--- config.mk ---
export PLATFORM = ihp-sg13g2
export DESIGN_NAME = pc_fetch_unit
export DESIGN_NICKNAME = d
export VERILOG_FILES = /design/src/rtl/pc_fetch_unit.sv
export SDC_FILE = /design/constraint.sdc
export NUM_CORES = 1
export LEC_CHECK = 0
export BUFFER_PORTS_ARGS = -buffer_cell sg13g2_buf_2
export CAP_MARGIN = 15
export CORE_UTILIZATION = 30
export DETAILED_ROUTE_END_ITERATION = 10
export GPL_TIMING_DRIVEN = 0
export PLACE_DENSITY = 0.5
export RECOVER_POWER = 50
export SYNTH_ARGS = -nofsm -noshare
export SYNTH_HDL_FRONTEND = slang
export SYNTH_SLANG_ARGS = --single-unit
--- constraint.sdc ---
create_clock -name clk_i -period 1.4 [get_ports clk_i]
set_input_delay 0 -clock clk_i [delete_from_list [all_inputs] [get_ports clk_i]]
set_output_delay 0 -clock clk_i [all_outputs]
set_load 0.01 [all_outputs]
--- src/rtl/pc_fetch_unit.sv ---
// rtl/pc_fetch_unit.sv - PC generation, instruction bus fetch and in-order delivery to IF/ID
// FETCH_PREFETCH_EN: two fetches in flight or buffered (back-to-back issue); undefined: one.
module pc_fetch_unit #(
    parameter logic [31:0] RESET_ADDR = 32'h0000_0000
) (
    input  logic        clk_i,
    input  logic        rst_n_i,
    input  logic [2:0]  hold_flag_i,
    input  logic        jump_flag_i,
    input  logic [31:0] jump_addr_i,
    output logic        ibus_req_o,
    output logic [31:0] ibus_addr_o,
    input  logic        ibus_gnt_i,
    input  logic        ibus_rvalid_i,
    input  logic [31:0] ibus_rdata_i,
    output logic [31:0] inst_o,
    output logic [31:0] inst_addr_o
);

`ifdef FETCH_PREFETCH_EN
    localparam int CAP = 2;
`else
    localparam int CAP = 1;
`endif

    localparam logic [31:0] NOP     = 32'h0000_0013;
    localparam logic [2:0]  HOLD_PC = 3'd1;

    typedef enum logic [1:0] {
        ST_BOOT,
        ST_RUN,
        ST_DRAIN
    } state_t;

    state_t            state_q, state_d;
    logic [31:0]       pc_q, pc_d;
    logic [1:0][31:0]  aq_q, aq_d;
    logic [1:0][31:0]  iq_addr_q, iq_addr_d;
    logic [1:0][31:0]  iq_data_q, iq_data_d;
    logic [1:0]        out_q, out_d;
    logic [1:0]        cnt_q, cnt_d;
    logic [1:0]        disc_q, disc_d;
    logic              pend_q, pend_d;

    logic              rv_eff;
    logic              pop;
    logic [2:0]        avail;
    logic              new_ok;
    logic              req;
    logic              fire;
    logic              aq_wr;
    logic              iq_wr;

    // The slot freed by this cycle's pop is credited so a zero-wait bus sustains one word per cycle.
    always_comb begin
        rv_eff = ibus_rvalid_i && (out_q != 2'd0);
        pop    = (cnt_q != 2'd0) && (hold_flag_i <= HOLD_PC) && !jump_flag_i;
        avail  = {1'b0, out_q} + {1'b0, cnt_q} - {2'b00, pop};
        new_ok = (hold_flag_i < HOLD_PC) && (avail < 3'(CAP));
        req    = (state_q != ST_BOOT) && !jump_flag_i && (pend_q || new_ok);
        fire   = req && ibus_gnt_i;
        aq_wr  = out_q[0] && !rv_eff;
        iq_wr  = cnt_q[0] && !pop;
    end

    always_comb begin
        state_d   = state_q;
        pc_d      = pc_q;
        aq_d      = aq_q;
        iq_addr_d = iq_addr_q;
        iq_data_d = iq_data_q;
        out_d     = out_q;
        cnt_d     = cnt_q;
        disc_d    = disc_q;
        pend_d    = req && !ibus_gnt_i;

        if (rv_eff) begin
            aq_d[0] = aq_q[1];
            out_d   = out_q - 2'd1;
        end
        if (fire) begin
            aq_d[aq_wr] = pc_q;
            pc_d        = pc_q + 32'd4;
            out_d       = out_d + 2'd1;
        end

        if (pop) begin
            iq_addr_d[0] = iq_addr_q[1];
            iq_data_d[0] = iq_data_q[1];
            cnt_d        = cnt_q - 2'd1;
        end
        if (rv_eff) begin
            if (disc_q != 2'd0) begin
                disc_d = disc_q - 2'd1;
            end else begin
                iq_addr_d[iq_wr] = aq_q[0];
                iq_data_d[iq_wr] = ibus_rdata_i;
                cnt_d            = cnt_d + 2'd1;
            end
        end

        case (state_q)
            ST_BOOT:  state_d = ST_RUN;
            ST_RUN:   state_d = ST_RUN;
            ST_DRAIN: if (disc_d == 2'd0) state_d = ST_RUN;
            default:  state_d = ST_BOOT;
        endcase

        // Whatever is still outstanding after this cycle's response belongs to the old stream.
        if (jump_flag_i) begin
            pc_d    = jump_addr_i & ~32'd3;
            cnt_d   = 2'd0;
            disc_d  = out_d;
            state_d = (out_d != 2'd0) ? ST_DRAIN : ST_RUN;
        end
    end

    always_ff @(posedge clk_i or negedge rst_n_i) begin
        if (!rst_n_i) begin
            state_q   <= ST_BOOT;
            pc_q      <= RESET_ADDR;
            aq_q      <= '0;
            iq_addr_q <= '0;
            iq_data_q <= '0;
            out_q     <= 2'd0;
            cnt_q     <= 2'd0;
            disc_q    <= 2'd0;
            pend_q    <= 1'b0;
        end else begin
            state_q   <= state_d;
            pc_q      <= pc_d;
            aq_q      <= aq_d;
            iq_addr_q <= iq_addr_d;
            iq_data_q <= iq_data_d;
            out_q     <= out_d;
            cnt_q     <= cnt_d;
            disc_q    <= disc_d;
            pend_q    <= pend_d;
        end
    end

    assign ibus_req_o  = req;
    assign ibus_addr_o = pc_q;
    assign inst_o      = ((cnt_q != 2'd0) && !jump_flag_i) ? iq_data_q[0] : NOP;
    assign inst_addr_o = ((cnt_q != 2'd0) && !jump_flag_i) ? iq_addr_q[0] : RESET_ADDR;

endmodule

--- ihp-sg13g2_excerpts/config.mk ---
# From ihp-sg13g2/config.mk (excerpt)
# The design's config.mk overrides what is set with ?=.
export DONT_USE_CELLS += \
sg13g2_lgcp_1 \
sg13g2_sighold \
sg13g2_slgcp_1 \
sg13g2_dfrbp_2
export IO_PLACER_V ?= Metal2
export IO_PLACER_H ?= Metal3
export MIN_ROUTING_LAYER    ?= Metal2
export MAX_ROUTING_LAYER    ?= Metal5
--- ihp-sg13g2_excerpts/tech.lef ---
# From ihp-sg13g2/lef/sg13g2_tech.lef (excerpt)
LAYER Metal2
  TYPE ROUTING ;
  DIRECTION VERTICAL ;
  PITCH 0.48 ;
  WIDTH 0.20 ;
END Metal2
LAYER Metal3
  TYPE ROUTING ;
  DIRECTION HORIZONTAL ;
  PITCH 0.42 ;
  WIDTH 0.20 ;
END Metal3
LAYER Metal4
  TYPE ROUTING ;
  DIRECTION VERTICAL ;
  PITCH 0.48 ;
  WIDTH 0.20 ;
END Metal4
LAYER Metal5
  TYPE ROUTING ;
  DIRECTION HORIZONTAL ;
  PITCH 0.42 ;
  WIDTH 0.20 ;
END Metal5
# From ihp-sg13g2/lef/sg13g2_stdcell.lef (excerpt)
SITE CoreSite
  CLASS CORE ;
  SIZE 0.48 BY 3.78 ;
END CoreSite
--- ihp-sg13g2_excerpts/setRC.tcl ---
# From ihp-sg13g2/setRC.tcl (excerpt)
# Resistance in kohm and capacitance in pF, per um of wire. Final timing uses extracted values instead.
set_layer_rc -layer Metal2 -resistance 2.53519E-03 -capacitance 1.69121E-04
set_layer_rc -layer Metal3 -resistance 1.54329E-03 -capacitance 1.82832E-04
set_layer_rc -layer Metal4 -resistance 6.31424E-04 -capacitance 1.66454E-04
set_layer_rc -layer Metal5 -resistance 6.84051E-04 -capacitance 8.57431E-05
set_wire_rc -signal -resistance 2.07259E-03 -capacitance 1.73072E-04
set_wire_rc -clock -resistance 2.48603E-03 -capacitance 1.44812E-04
--- ihp-sg13g2_excerpts/cells.lib ---
/* Parts of the Liberty data used for synthesis and timing (excerpt, values as in the source). It
   holds, for a selection of cell families, the type with the most total area after synthesis of the
   first run. Some cells of the worst setup path after synthesis of the first run are included. Some
   of that path's arcs have their delay table, with only the index points near the path's slews and
   loads. Other cells, attributes and tables are omitted. */
/* ihp-sg13g2/lib/sg13g2_stdcell_typ_1p20V_25C.lib */
library (sg13g2_stdcell_typ_1p20V_25C) {
  delay_model : table_lookup;
  capacitive_load_unit (1,pf);
  leakage_power_unit : "1pW";
  time_unit : "1ns";
  voltage_unit : "1V";
  input_threshold_pct_fall : 50;
  input_threshold_pct_rise : 50;
  nom_temperature : 25;
  nom_voltage : 1.2;
  output_threshold_pct_fall : 50;
  output_threshold_pct_rise : 50;
  slew_lower_threshold_pct_fall : 20;
  slew_lower_threshold_pct_rise : 20;
  slew_upper_threshold_pct_fall : 80;
  slew_upper_threshold_pct_rise : 80;
  operating_conditions (sg13g2_stdcell_typ_1p20V_25C) {
    process : 1;
    temperature : 25;
    voltage : 1.2;
  }
  lu_table_template (TIMING_DELAY_7x7ds1) {
    variable_1 : input_net_transition;
    variable_2 : total_output_net_capacitance;
  }
  cell (sg13g2_a221oi_1) {
    area : 14.5152;
    cell_leakage_power : 157.856;
    pin (Y) {
      direction : "output";
      function : "!((A1*A2)+(B1*B2)+C1)";
    }
    pin (A1) {
      direction : "input";
      capacitance : 0.00296655;
    }
    pin (A2) {
      direction : "input";
      capacitance : 0.00300247;
    }
    pin (B1) {
      direction : "input";
      capacitance : 0.00292453;
    }
    pin (B2) {
      direction : "input";
      capacitance : 0.00302059;
    }
    pin (C1) {
      direction : "input";
      capacitance : 0.0028559;
    }
  }
  cell (sg13g2_and4_1) {
    area : 14.5152;
    pin (X) {
      direction : "output";
      function : "(A*B*C*D)";
      timing () {
        related_pin : "A";
        timing_sense : positive_unate;
        timing_type : combinational;
        cell_rise (TIMING_DELAY_7x7ds1) {
          index_1 ("0.0186, 0.0966, 0.174");
          index_2 ("0.001, 0.0234, 0.039");
          values ( \
            "0.113783, 0.19665, 0.242218", \
            "0.14386, 0.227413, 0.2729", \
            "0.168425, 0.252895, 0.298685" \
          );
        }
      }
    }
    pin (A) {
      direction : "input";
      capacitance : 0.00236977;
    }
    pin (B) {
      direction : "input";
      capacitance : 0.00249579;
    }
    pin (C) {
      direction : "input";
      capacitance : 0.00249119;
    }
    pin (D) {
      direction : "input";
      capacitance : 0.00249915;
    }
  }
  cell (sg13g2_buf_16) {
    area : 45.36;
    pin (X) {
      direction : "output";
      function : "A";
      timing () {
        related_pin : "A";
        timing_sense : positive_unate;
        timing_type : combinational;
        cell_rise (TIMING_DELAY_7x7ds1) {
          index_1 ("0.0966, 0.174, 0.3294");
          index_2 ("0.001, 0.3744");
          values ( \
            "0.09361, 0.168776", \
            "0.118026, 0.195208", \
            "0.153532, 0.234971" \
          );
        }
      }
    }
    pin (A) {
      direction : "input";
      capacitance : 0.0170499;
    }
  }
  cell (sg13g2_dfrbpq_1) {
    area : 48.9888;
    cell_leakage_power : 510.516;
    pin (Q) {
      direction : "output";
      function : "IQ";
      timing () {
        related_pin : "CLK";
        timing_sense : non_unate;
        timing_type : rising_edge;
        cell_rise (TIMING_DELAY_7x7ds1) {
          index_1 ("0.0186, 0.0966");
          index_2 ("0.0234, 0.039, 0.0648");
          values ( \
            "0.221556, 0.264872, 0.336742", \
            "0.259702, 0.303134, 0.374646" \
          );
        }
      }
    }
    pin (CLK) {
      direction : "input";
      capacitance : 0.00276968;
    }
    pin (D) {
      direction : "input";
      capacitance : 0.00141962;
    }
    pin (RESET_B) {
      direction : "input";
      capacitance : 0.00508666;
    }
    ff (IQ,IQN) {
      clear : "RESET_B'";
      clocked_on : "CLK";
      next_state : "D";
    }
  }
  cell (sg13g2_inv_1) {
    area : 5.4432;
    cell_leakage_power : 63.0032;
    pin (Y) {
      direction : "output";
      function : "!(A)";
    }
    pin (A) {
      direction : "input";
      capacitance : 0.00286745;
    }
  }
  cell (sg13g2_nand2_1) {
    area : 7.2576;
    cell_leakage_power : 81.2456;
    pin (Y) {
      direction : "output";
      function : "!(A*B)";
    }
    pin (A) {
      direction : "input";
      capacitance : 0.00288593;
    }
    pin (B) {
      direction : "input";
      capacitance : 0.00297812;
    }
  }
  cell (sg13g2_o21ai_1) {
    area : 9.072;
    pin (Y) {
      direction : "output";
      function : "!((A1+A2)*B1)";
      timing () {
        related_pin : "A2";
        timing_sense : negative_unate;
        timing_type : combinational;
        cell_fall (TIMING_DELAY_7x7ds1) {
          index_1 ("0.0186, 0.0966, 0.174");
          index_2 ("0.001, 0.0234");
          values ( \
            "0.0393224, 0.133673", \
            "0.0625656, 0.168741", \
            "0.0752713, 0.197652" \
          );
        }
      }
    }
    pin (A1) {
      direction : "input";
      capacitance : 0.00337155;
    }
    pin (A2) {
      direction : "input";
      capacitance : 0.0033406;
    }
    pin (B1) {
      direction : "input";
      capacitance : 0.00320963;
    }
  }
}
[After elaboration in Yosys (flattened, before gate mapping)]
Index checks and enable logic that the tools add are counted.
Cells by class
  $add $sub $neg: 8
  magnitude comparators: 7
  eq/ne operators: 3
  muxes and demuxes: 32
  bitwise operators: 1
  reductions and logical operators: 28
Operator list (count)
  $mux 32: 14
  $bwmux 64: 3
  $demux 32 s1: 2
  $add 32x3->32 const B: 1
  $mux 2: 12
  $logic_and 1x1->1: 13
  $reduce_bool 2->1: 6
  $lt 3x1->1 const B: 2
  $sub 2x1->2 const B: 3
  $add 2x1->2 const B: 2
  $logic_not 1->1: 4
  $logic_not 2->1: 2
  $lt 1x2->1 const B: 2
  $pmux 2 s2: 1
  $add 2x2->3: 1
  $le 3x1->1 const B: 1
  $ne 3x3->1 const B: 1
  $sub 3x1->3: 1
  $eq 2x1->1 const B: 1
  $eq 2x2->1 const B: 1
  $ge 1x1->1 const B: 2
  $reduce_and 2->1: 1
  $reduce_or 2->1: 1
  $logic_or 1x1->1: 1
  $not 1->1: 1
Storage, ports and cells
  register bits: 233

[Longest topological paths before layout]
Gate-level depths: netlist of the first run.
  depth after elaboration: 13
  mapped depth: 9
  depth with buffers taken out: 5

[Worst setup path before layout of the first run]
OpenSTA, ideal clock, no wires.
  path type: reg2reg
  start: reg pc_q[14] (netlist: ibus_addr_o[14])
  end: reg pc_q[31] (netlist: ibus_addr_o[31])
  library setup time: 0.122 ns
  data arrival time: 1.182 ns
  path slack: 0.095 ns
  cell stages (with the launch flop): 8
  path buffers: 2
  period minus slack after synthesis: 1.305 ns
  cell sequence: dfrbpq_1 buf_16 and4_1 buf_8 nand4_1 nor4_2 and4_1 o21ai_1
Between the ends
  longest elaborated chain between the ends: 3
RTL lines
  start, declared: line 36  | logic [31:0] pc_q, pc_d;
  start signal, assigned: line 131  | pc_q <= pc_d;
  $add 32x3->32: line 83  | pc_d = pc_q + 32'd4;
  $mux 32: line 81  | if (fire) begin
  $mux 32: line 110  | if (jump_flag_i) begin
Every way passes these cells. The select of a mux whose other input is x is not followed.
A chain may end at the register's enable or synchronous reset.

[Worst setup path in the final report of the first run]
  start: reg pc_q[14] (netlist: ibus_addr_o[14])
  end: reg pc_q[27] (netlist: ibus_addr_o[27])
The elaborated chain is that of the path after synthesis.

[Use of the excerpt's cells after synthesis of the first run]
Instances and area
  dfrbpq_1: count 229, area 11218.4 um^2
  a221oi_1: count 89, area 1291.9 um^2
  inv_1: count 176, area 958.0 um^2
  nand2_1: count 126, area 914.5 um^2
  o21ai_1: count 98, area 889.1 um^2
  and4_1: count 6, area 87.1 um^2
  buf_16: count 1, area 45.4 um^2
  types not in the excerpt (29): count 457, area 4689.6 um^2
  total: count 1182, area 20093.9 um^2

[Worst setup path after synthesis of the first run, arc by arc]
OpenSTA, ideal clock, no wires.
Start of the path
  path type: reg2reg
  launch clock arrival: 0.0000 ns
Arcs
  dfrbpq_1: timing arc CLK -> Q, edges rise -> rise, slew at the input 0.0000 ns, load 0.0273 pF, cell delay 0.2234 ns
  buf_16: timing arc A -> X, edges rise -> rise, slew at the input 0.1189 ns, load 0.0193 pF, cell delay 0.1044 ns
  and4_1: timing arc A -> X, edges rise -> rise, slew at the input 0.0237 ns, load 0.0087 pF, cell delay 0.1443 ns
  buf_8: timing arc A -> X, edges rise -> rise, slew at the input 0.0612 ns, load 0.0183 pF, cell delay 0.0834 ns
  nand4_1: timing arc D -> Y, edges rise -> fall, slew at the input 0.0247 ns, load 0.0087 pF, cell delay 0.1459 ns
  nor4_2: timing arc C -> Y, edges fall -> rise, slew at the input 0.1319 ns, load 0.0179 pF, cell delay 0.2261 ns
  and4_1: timing arc D -> X, edges rise -> rise, slew at the input 0.2162 ns, load 0.0035 pF, cell delay 0.2063 ns
  o21ai_1: timing arc A2 -> Y, edges rise -> fall, slew at the input 0.0441 ns, load 0.0014 pF, cell delay 0.0488 ns
End of the path
  data arrival time: 1.1825 ns
  required time: 1.2778 ns
  path slack: 0.0953 ns

==> results of run 1 <==
## metrics by stage
step / instance area, µm² / power (µW) / hold WS (ns)
after floorplan: 20100 / 11700 / 0.0528
after global routing: 26900 / 19200 / 0.0734
after CTS: 26500 / 18600 / 0.0326
after detailed placement: 22400 / 12500 / 0.148
final: 26900 / 18500 / 0.0648
after global placement: 21600 / 12400 / 0.144
## sequential cells by signal, indices dropped and copies added, names as in the netlist
signal and count:
aq_q 62, cnt_q 2, disc_q 2, ibus_addr_o 30, iq_addr_q 64, iq_data_q 64, out_q 2, pend_q 1
state_q 2
## cell usage after synthesis
library cell,n,area [µm²]
buf_16,1,45.4
buf_2,35,318
a21o_1,2,25.4
nand3_1,10,90.7
nand2_1,126,914
and3_2,1,12.7
nor4_1,20,218
nand2b_1,13,118
or3_1,1,12.7
nor2b_1,6,54.4
a21oi_1,9,81.6
a21oi_2,1,14.5
or4_1,5,72.6
nor2_2,2,21.8
and3_1,2,25.4
o21ai_1,98,889
nor2_1,107,777
nand3b_1,2,25.4
and4_1,6,87.1
dfrbpq_1,229,11200
xor2_1,2,29.0
nor4_2,2,43.5
buf_4,13,189
nor3_2,3,49.0
a22oi_1,16,174
or2_1,4,36.3
nor3_1,71,644
buf_8,10,236
mux2_1,35,635
tielo,1,7.26
inv_1,176,958
and2_1,8,72.6
buf_1,50,363
nand4_1,9,98.0
a221oi_1,89,1290
xnor2_1,17,247
## worst min-delay path by stage
stage	from	end	slack (ns)	cells after the start
floorplan	ibus_gnt_i	pend_q	0.05	1
global placement	ibus_gnt_i	pend_q	0.14	2
detailed placement	ibus_gnt_i	pend_q	0.15	2
CTS	jump_flag_i	ibus_addr_o[25]	0.03	4
global route	jump_flag_i	ibus_addr_o[25]	0.07	4
finish	jump_flag_i	ibus_addr_o[25]	0.06	4
## final cells by class
| class | instances | area [µm²] | area share, % |
|---|---|---|---|
| clock buffers | 42 | 1690 | 6.27 |
| tie cells | 2 | 14.5 | 0.0539 |
| plain buffers | 104 | 1420 | 5.28 |
| repair buffers | 393 | 4600 | 17.1 |
| flip-flops and latches | 229 | 11200 | 41.7 |
| multi-input cells | 667 | 7020 | 26.1 |
| inverters | 176 | 958 | 3.56 |
## repair_timing
action                     in CTS  in global routing
gates resized for setup       168                 55
hold endpoints to repair       97                  0
setup buffers                  30                 21
pin swaps                      70                 44
setup endpoints to repair     275                236
hold buffers                   64                  0
## routing by layer
metal / vias up / track usage, % / routed length (µm) / share of wire [%]
Metal4: 0 / 0.0298 / 811 / 1.6
Metal1: 5016 / - / - / -
Metal2: 4383 / 18.0 / 26100 / 52
Metal3: 129 / 12.6 / 23300 / 46
Metal5: - / 0 / 0 / 0
## worst max-delay path, delay by kind of cell, from the launching register on
family / cells / cell delay [ns]
AOI/OAI and AO/OA: 1 / 0.06
DFF: 1 / 0.22
and+or+nand+nor: 4 / 0.66
buffers and inverters: 3 / 0.35
## cell families after synthesis
kind of cell           count (synthesis)  synth area share (%)
XOR/XNOR                              19                  1.37
multiplexers                          35                  3.16
other                                  1                0.0361
flip-flops                           229                  55.8
AND/OR/NAND/NOR                      398                  16.8
buffers and inverters                285                  10.5
AO/OA/AOI/OAI                        215                  12.3
## power by group through the flow
stage | Sequential (µW) | Clock (µW) | Combinational [µW]
after floorplan | 10600 | 0 | 1120
after global routing | 10700 | 6160 | 2300
after detailed placement | 10700 | 0 | 1790
final | 10600 | 5840 | 2030
after CTS | 10600 | 5920 | 2050
after global placement | 10700 | 0 | 1690
==> metrics.md, run 1 <==
| Metric | Value |
|---|---|
| Vias per cell | 5.91 |
| Worst-path clk slew | 0.03 ns |
| CP endpoint kind | flop |
| Largest net degree at the start of global routing | 9 |
| Clk buf depth | 3 |
| Remaining antenna violation count | 0 |
| Final Hold Violating Endpoints | 0 |
| Critical path class | reg2reg |
| Syn avg cell area | 17.0 µm² |
| Initial core utilization | 30.3% |
| Crit. Startpoint | ibus_addr_o[14] |
| Clock share of power | 31.6% |
| Mapped Cells | 1,182 |
| All-Layer GR Usage | 7.53% |
| Flop2flop setup slack | -0.006 ns |
| Number of DRC markers in iteration 0 | 464 |
| Die ar. | 86,300 µm² |
| Fillers | 4,094 |
| Period utilization | 100% |
| Share of layout cells above drive strength 1 | 22.7% |
| CTS tree | built |
| Failing checks | negative setup slack |
| Pre-CTS setup slack | -0.843 ns |
| Tmin final | 1.41 ns |
| Nets@finish | 1,683 |
| Combinational Power Share | 11.0% |
| Register area share after synthesis | 55.8% |
| FF+latch count, synth | 229 |
| YS warnings | 1 |
| Final Setup Violations | 3 |
| Initial antenna violation count | 0 |
| Max-slew violation count | 0 |
| IO buf count | 163 |
| Final worst slack | -0.00571 ns |
| Non-Filler Instances | 1,613 |
| Max Fclk | 711 MHz |
| Max-cap viol count | 0 |
| Hold WC Path Type | in2reg |
| DR DRC count | 0 |
| CP arrival | 1.59 ns |
| Max-fanout violation count | 0 |
| Pre-antenna DRT Iters | 4 |
| Leak | 2.66 µW |
| Sequential share of power | 57.4% |
| Switching fraction of total power | 18.3% |
| TAP cells | 0 |
| Syn-to-layout area delta | 34.0% |
| RSZ-0062 raised after global routing | true |
| Synthesized area | 20,100 µm² |
| Die height | 294 µm |
| CP Max Fanout | 6 |
| CTS Buf Count | 38 |
| DIE WIDTH | 294 µm |
| Post-DP HPWL | 38,900 µm |
| Net switching power figure | 3390 µW |
| Num rows | 68 |
| Worst R2R End | ibus_addr_o[27] |
| PwrDens | 686 nW/µm² |
| Sink Count | 229 |
| Setup TNS | -0.0135 ns |
| Worst-Margin Slew | 0.354 ns |
| Fin Clk Skew | 0.0138 ns |
| CTS Root Cell | buf_8 |
| Critical Path End | ibus_addr_o[27] |
| DR WL/cell | 31.1 µm |
| Rel. slew slack | 85.9% |
| Crit start category | flop |
| Status | finished with violations |
| I/O Pins | 169 |
| Grt total ovfl | 0 |
| Critical path's slowest cell | nor4_2 |
| R2r startpoint | ibus_addr_o[14] |
| H-tree depth | 3 |
| Internal | 15,100 µW |
| DRT Wirelength | 50,200 µm |
| Crit path required time | 1.58 ns |
| First-pass GRT wire length | 74,300 µm |
| Cell breakdown of the critical path | buf_16, and4_1, buf_8, nand4_1, nor4_2, buf_2, a21oi_1, nand2b_1 |
| Core area | 66,400 µm² |
| Most common cell after layout, fill and taps aside | dfrbpq_1 |
| Worst VDD drop | 25.5 mV |
| Vias | 9,528 |
| Ant diodes | 0 |
| Worst path max stage delay | 0.24 ns |
| Synth unique cells | 36 |
| Vias in the first global route | 10,200 |
| Clock Latency Late Sink | 0.30 ns |
| Placed Cells | 1,464 |
| Final Util | 40.6% |
| Most frequent cells in the layout | dfrbpq_1, buf_2, inv_1, buf_1, nand2_1 |
| Final Wtd Congestion | 0.496 |
| R2R depth | 8 |
Power figures use the tool's default switching activity.
==> inputs of run 2 (changes only) <==
--- a/config.mk
+++ b/config.mk
@@ -5,13 +5,14 @@
 export SDC_FILE = /design/constraint.sdc
 export NUM_CORES = 1
 export LEC_CHECK = 0
-export BUFFER_PORTS_ARGS = -buffer_cell sg13g2_buf_2
 export CAP_MARGIN = 15
 export CORE_UTILIZATION = 30
 export DETAILED_ROUTE_END_ITERATION = 10
+export DONT_BUFFER_PORTS = 1
 export GPL_TIMING_DRIVEN = 0
-export PLACE_DENSITY = 0.5
+export PLACE_DENSITY = 0.46
 export RECOVER_POWER = 50
+export SLEW_MARGIN = 20
 export SYNTH_ARGS = -nofsm -noshare
 export SYNTH_HDL_FRONTEND = slang
 export SYNTH_SLANG_ARGS = --single-unit
==> metrics.md, run 2 (same netlist as run 1, synthesis figures left out) <==
| Metric | Value |
|---|---|
| I/O Pins | 169 (unchanged) |
| CTS Root Cell | buf_8 (unchanged) |
| Worst R2R End | ibus_addr_o[23] (was ibus_addr_o[27]) |
| Internal | 15,000 µW (was 15,100 µW) |
| Share of layout cells above drive strength 1 | 20.2% (was 22.7%) |
| Worst path max stage delay | 0.23 ns (was 0.24 ns) |
| Combinational Power Share | 10.2% (was 11.0%) |
| Final Setup Violations | 4 (was 3) |
| CP arrival | 1.61 ns (was 1.59 ns) |
| DR WL/cell | 34.4 µm (was 31.1 µm) |
| Grt total ovfl | 0 (unchanged) |
| Max-cap viol count | 0 (unchanged) |
| All-Layer GR Usage | 7.35% (was 7.53%) |
| Number of DRC markers in iteration 0 | 433 (was 464) |
| Fin Clk Skew | 0.00723 ns (was 0.0138 ns) |
| Vias in the first global route | 9,445 (was 10,200) |
| R2R depth | 10 (was 8) |
| Largest net degree at the start of global routing | 216 (was 9) |
| Critical path class | reg2reg (unchanged) |
| Core area | 66,400 µm² (unchanged) |
| Switching fraction of total power | 18.1% (was 18.3%) |
| Clock Latency Late Sink | 0.29 ns (was 0.30 ns) |
| Status | finished with violations (unchanged) |
| DRT Wirelength | 49,000 µm (was 50,200 µm) |
| Die ar. | 86,300 µm² (unchanged) |
| Period utilization | 102% (was 100%) |
| Sequential share of power | 58.0% (was 57.4%) |
| Placed Cells | 1,258 (was 1,464) |
| Tmin final | 1.43 ns (was 1.41 ns) |
| Final worst slack | -0.0299 ns (was -0.00571 ns) |
| Hold WC Path Type | in2async (was in2reg) |
| CP endpoint kind | flop (unchanged) |
| Pre-antenna DRT Iters | 4 (unchanged) |
| Clk buf depth | 3 (unchanged) |
| Non-Filler Instances | 1,425 (was 1,613) |
| CTS tree | built (unchanged) |
| Cell family contributing the most delay on the critical path | buffers and inverters (was simple AND/OR/NAND/NOR gates) |
| Max-slew violation count | 0 (unchanged) |
| Vias | 8,827 (was 9,528) |
| DR DRC count | 0 (unchanged) |
| Crit path required time | 1.58 ns (about the same) |
| Remaining antenna violation count | 0 (unchanged) |
| Num rows | 68 (unchanged) |
| Worst-path clk slew | 0.03 ns (about the same) |
| Largest regs | iq_addr_q x64, iq_data_q x64, aq_q x62 (unchanged) |
| Critical path's slowest cell | dfrbpq_1 (was nor4_2) |
| Failing checks | negative hold slack, negative setup slack (was negative setup slack) |
| Cell breakdown of the critical path | buf_8, and4_1, buf_8, nand4_1, buf_2, buf_8, or2_1, buf_8, nor2_2, mux2_1 (was buf_16, and4_1, buf_8, nand4_1, nor4_2, buf_2, a21oi_1, nand2b_1) |
| Most frequent CP cell | buf_8 |
| Max-fanout violation count | 0 (unchanged) |
| DIE WIDTH | 294 µm (unchanged) |
| Max Fclk | 699 MHz (was 711 MHz) |
| CTS Buf Count | 38 (unchanged) |
| Worst-Margin Slew | 0.335 ns (was 0.354 ns) |
| IO buf count | 0 (was 163) |
| Net switching power figure | 3330 µW (was 3390 µW) |
| Initial antenna violation count | 0 (unchanged) |
| Crit start category | flop (unchanged) |
| Clock share of power | 31.8% (was 31.6%) |
| Nets@finish | 1,495 (was 1,683) |
| CP Max Fanout | 8 (was 6) |
| H-tree depth | 3 (unchanged) |
| Syn-to-layout area delta | 29.2% (was 34.0%) |
| Die height | 294 µm (unchanged) |
| Hold_ws | -0.138 ns (was 0.0648 ns) |
| Most common cell after layout, fill and taps aside | dfrbpq_1 (unchanged) |
| TAP cells | 0 (unchanged) |
| Leak | 2.72 µW (was 2.66 µW) |
| Rel. slew slack | 86.6% (was 85.9%) |
| Vias per cell | 6.19 (was 5.91) |
| Worst Path Buf+Inv | 5 (was 3) |
| First-pass GRT wire length | 71,900 µm (was 74,300 µm) |
| Final Util | 39.1% (was 40.6%) |
| Most frequent cells in the layout | dfrbpq_1, inv_1, nand2_1, nor2_1, o21ai_1 (was dfrbpq_1, buf_2, inv_1, buf_1, nand2_1) |
| Sink Count | 229 (unchanged) |
| Final Hold Violating Endpoints | 98 (was 0) |
| RSZ-0062 raised after global routing | true (unchanged) |
| Worst VDD drop | 12.0 mV (was 25.5 mV) |
| Post-DP HPWL | 35,600 µm (was 38,900 µm) |
| Initial core utilization | 30.3% (unchanged) |
| PwrDens | 708 nW/µm² (was 686 nW/µm²) |
| Final Wtd Congestion | 0.496 (about the same) |
| R2r startpoint | ibus_addr_o[4] (was ibus_addr_o[14]) |
| Ant diodes | 0 (unchanged) |
| Flop2flop setup slack | -0.03 ns (was -0.006 ns) |
## run 2: cell count changes in the layout (fill, tap and decap cells not counted), moves of 3 or more
| cell | change |
|---|---|
| buf_1 | -68 |
| buf_2 | -144 |
| buf_4 | -4 |
| buf_8 | +27 |
| dfrbpq_1 | -6 |
| dfrbpq_2 | +6 |
| nor2_1 | -3 |
| nor2_2 | +3 |
| nor3_1 | -29 |
| nor3_2 | +29 |
## run 2: layer usage
layer	up-vias	global-route usage, %	routed length [µm]
Metal3	81	12.2	22400
Metal4	0	0	368
Metal5	-	0	0
Metal2	4099	17.7	26200
Metal1	4647	-	-
## run 2: power by group through the flow
stage	Sequential, µW	Clock [µW]	Combinational [µW]
floorplan	10600	0	1120
global placement	10700	0	1400
detailed placement	10700	0	1470
CTS	10700	5930	1820
global route	10800	6190	2110
finish	10700	5850	1870
## run 2: worst max-delay path by stage
stage / start / endpoint / slack, ns / depth (start not counted)
after floorplan: ibus_addr_o[14] / ibus_addr_o[31] / 0.1 / 7
after global placement: cnt_q[0] / iq_data_q[19] / -0.24 / 8
after detailed placement: cnt_q[0] / iq_data_q[19] / -0.82 / 11
after CTS: out_q[1] / iq_addr_q[24] / -0.05 / 10
after global routing: ibus_addr_o[4] / ibus_addr_o[23] / -0.11 / 10
final: ibus_addr_o[4] / ibus_addr_o[23] / -0.03 / 10
## run 2: worst reg2reg max path, delay by kind of cell, from the launching register on
family,cells,stage delay [ns]
buffers and inverters,5,0.48
DFF,1,0.23
muxes,1,0.17
and+or+nand+nor,4,0.45
## run 2: cell type report
| type | instances | area (µm²) |
|---|---|---|
| fillers | 4068 | 40400 |
| flip-flops and latches | 229 | 11200 |
| multi-input cells | 667 | 7280 |
| repair buffers | 205 | 3280 |
| clock buffers | 42 | 1690 |
| plain buffers | 104 | 1510 |
| inverters | 176 | 958 |
| tie cells | 2 | 14.5 |
## run 2: stage by stage
stage	total power [µW]	cell area [µm²]	TNS [ns]	hold WS, ns	setup WS, ns
5_1_grt	19100	26000	-4.22	0.0286	-0.109
2_1_floorplan	11700	20100	0	0.0528	0.0953
3_5_place_dp	12200	20600	-112.32	0.0569	-0.823
3_3_place_gp	12100	20100	-15.79	0.0566	-0.237
6_report	18400	26000	-0.0379	-0.138	-0.0299
4_1_cts	18400	25200	-0.630	0.0131	-0.0488
## run 2: timing repair
item	in CTS	in global routing
hold buffers	66	0
endpoints found under the hold margin	115	0
endpoints found under the setup margin	283	250
setup buffers	40	23
pin swaps	63	56
resized for setup	224	100
==> inputs of run 3 (changes only) <==
--- a/config.mk
+++ b/config.mk
@@ -6,11 +6,13 @@
 export NUM_CORES = 1
 export LEC_CHECK = 0
 export CAP_MARGIN = 15
+export CELL_PAD_IN_SITES_DETAIL_PLACEMENT = 0
+export CELL_PAD_IN_SITES_GLOBAL_PLACEMENT = 2
 export CORE_UTILIZATION = 30
 export DETAILED_ROUTE_END_ITERATION = 10
 export DONT_BUFFER_PORTS = 1
 export GPL_TIMING_DRIVEN = 0
-export PLACE_DENSITY = 0.46
+export PLACE_DENSITY = 0.64
 export RECOVER_POWER = 50
 export SLEW_MARGIN = 20
 export SYNTH_ARGS = -nofsm -noshare
==> constraint.sdc (replaced) <==
create_clock -name clk_i -period 1.2 [get_ports clk_i]
set_input_delay 0 -clock clk_i [delete_from_list [all_inputs] [get_ports clk_i]]
set_output_delay 0 -clock clk_i [all_outputs]
set_load 0.01 [all_outputs]
==> metrics.md, run 3 (same netlist as run 1, synthesis figures left out) <==
| Metric | Value |
|---|---|
| CTS Root Cell | buf_8 (unchanged) |
| Leak | 2.67 µW (was 2.72 µW) |
| Nets@finish | 1,505 (was 1,495) |
| Ant diodes | 0 (unchanged) |
| CP endpoint kind | flop (unchanged) |
| DRT Wirelength | 49,600 µm (was 49,000 µm) |
| Most frequent cells in the layout | dfrbpq_1, inv_1, nor2_1, nand2_1, o21ai_1 (was dfrbpq_1, inv_1, nand2_1, nor2_1, o21ai_1) |
| Max-cap viol count | 0 (unchanged) |
| Tmin final | 1.43 ns (about the same) |
| DIE WIDTH | 294 µm (unchanged) |
| Status | finished with violations (unchanged) |
| CP arrival | 1.61 ns (about the same) |
| Sink Count | 229 (unchanged) |
| Largest regs | iq_addr_q x64, iq_data_q x64, aq_q x62 (unchanged) |
| Max-slew violation count | 0 (unchanged) |
| Worst VDD drop | 18.6 mV (was 12.0 mV) |
| Fin Clk Skew | 0.00957 ns (was 0.00723 ns) |
| Initial antenna violation count | 0 (unchanged) |
| Vias in the first global route | 9,568 (was 9,445) |
| Cell family contributing the most delay on the critical path | buffers and inverters (unchanged) |
| CTS tree | built (unchanged) |
| Clk buf depth | 3 (unchanged) |
| Post-DP HPWL | 35,500 µm (was 35,600 µm) |
| Crit start category | flop (unchanged) |
| Critical path's slowest cell | dfrbpq_2 (was dfrbpq_1) |
| Share of layout cells above drive strength 1 | 23.7% (was 20.2%) |
| Initial core utilization | 30.3% (unchanged) |
| Crit. Startpoint | out_q[1] (was ibus_addr_o[4]) |
| IO buf count | 0 (unchanged) |
| Cell breakdown of the critical path | buf_8, buf_1, nor4_2, a21oi_2, buf_8, buf_1, nor3_2, buf_2, buf_8, a22oi_1, nand2_1 (was buf_8, and4_1, buf_8, nand4_1, buf_2, buf_8, or2_1, buf_8, nor2_2, mux2_1) |
| Syn-to-layout area delta | 35.6% (was 29.2%) |
| RSZ-0062 raised after global routing | true (unchanged) |
| WP depth | 11 (was 10) |
| Vias | 8,796 (was 8,827) |
| First-pass GRT wire length | 72,500 µm (was 71,900 µm) |
| CP Max Fanout | 8 (unchanged) |
| Core area | 66,400 µm² (unchanged) |
| R2R depth | 11 (was 10) |
| Worst Path Buf+Inv | 6 (was 5) |
| Final Hold Violating Endpoints | 77 (was 98) |
| R2r startpoint | out_q[1] (was ibus_addr_o[4]) |
| Power, Total | 21,600 µW (was 18,400 µW) |
| TAP cells | 0 (unchanged) |
| Num rows | 68 (unchanged) |
| Pre-antenna DRT Iters | 4 (unchanged) |
| Final worst slack | -0.231 ns (was -0.0299 ns) |
| Worst-path clk slew | 0.03 ns (about the same) |
| PwrDens | 793 nW/µm² (was 708 nW/µm²) |
| Worst path max stage delay | 0.19 ns (was 0.23 ns) |
| Clock Latency Late Sink | 0.30 ns (was 0.29 ns) |
| Max-fanout violation count | 0 (unchanged) |
| Vias per cell | 6.13 (was 6.19) |
| Most frequent CP cell | buf_8 (unchanged) |
| Area after DPL | 20,700 µm² (was 20,600 µm²) |
| Rel. slew slack | 87.3% (was 86.6%) |
| Critical Path End | aq_q[27] (was ibus_addr_o[23]) |
| Setup TNS | -32.55 ns (was -0.0379 ns) |
| Most common cell after layout, fill and taps aside | dfrbpq_1 (unchanged) |
| Final Wtd Congestion | 0.503 (was 0.496) |
| Worst-Margin Slew | 0.319 ns (was 0.335 ns) |
| Remaining antenna violation count | 0 (unchanged) |
| Non-Filler Instances | 1,435 (was 1,425) |
| Number of DRC markers in iteration 0 | 431 (was 433) |
| H-tree depth | 3 (unchanged) |
| Critical path class | reg2reg (unchanged) |
| Largest net degree at the start of global routing | 207 (was 216) |
| Die height | 294 µm (unchanged) |
| Finished Cell Area | 27,300 µm² (was 26,000 µm²) |
| Final Setup Violations | 223 (was 4) |
| CTS Buf Count | 38 (unchanged) |
| Grt total ovfl | 0 (unchanged) |
| Hold_ws | -0.138 ns (about the same) |
| Worst R2R End | aq_q[27] (was ibus_addr_o[23]) |
| DR WL/cell | 34.6 µm (was 34.4 µm) |
| Placed Cells | 1,260 (was 1,258) |
| Hold WC Path Type | in2async (unchanged) |
| Flop2flop setup slack | -0.23 ns (was -0.03 ns) |
| I/O Pins | 169 (unchanged) |
| Die ar. | 86,300 µm² (unchanged) |
| Failing checks | negative hold slack, negative setup slack (unchanged) |
| DR DRC count | 0 (unchanged) |
| Max Fclk | 699 MHz (about the same) |
| All-Layer GR Usage | 7.38% (was 7.35%) |
| Crit path required time | 1.37 ns (was 1.58 ns) |
| Period utilization | 119% (was 102%) |
-- run 3: cell type report --
class	instances	area, µm²
fill	4024	39100
sequential	229	11200
multi-input combinational	667	7500
timing repair buffer	217	3890
buffer	102	1960
clock buffer	42	1690
inverter	176	958
tie	2	14.5
-- run 3: metrics by stage --
step	setup WS [ns]	utilization, %
4_1_cts	-0.252	39.6
6_report	-0.231	41.1
3_5_place_dp	-0.970	31.2
3_3_place_gp	-0.399	30.4
2_1_floorplan	-0.0512	-
5_1_grt	-0.331	41.1
-- run 3: where the power goes --
part | internal (µW) | switching (µW)
logic | 1160 | 1110
registers | 12000 | 468
clock network | 4480 | 2410
-- run 3: repair_timing --
| action | 4_1_cts | 5_1_grt |
|---|---|---|
| hold buffers | 65 | 1 |
| hold endpoints to repair | 125 | 1 |
| pin swaps | 67 | 87 |
| resized for setup | 339 | 93 |
| setup endpoints to repair | 292 | 289 |
| setup buffers | 49 | 28 |
-- run 3: worst min path at each step --
stage,end,cells past startpoint
2_1_floorplan,pend_q,1
3_3_place_gp,pend_q,1
3_5_place_dp,pend_q,1
4_1_cts,ibus_addr_o[5],0
5_1_grt,ibus_addr_o[25],4
6_report,ibus_addr_o[7],0
-- run 3: metal layers --
layer / global-route usage [%] / vias up / wire [µm]
Metal5: 0 / - / 15
Metal4: 0.00992 / 4 / 554
Metal3: 12.6 / 74 / 23100
Metal2: 17.4 / 4045 / 25900
Metal1: - / 4673 / -
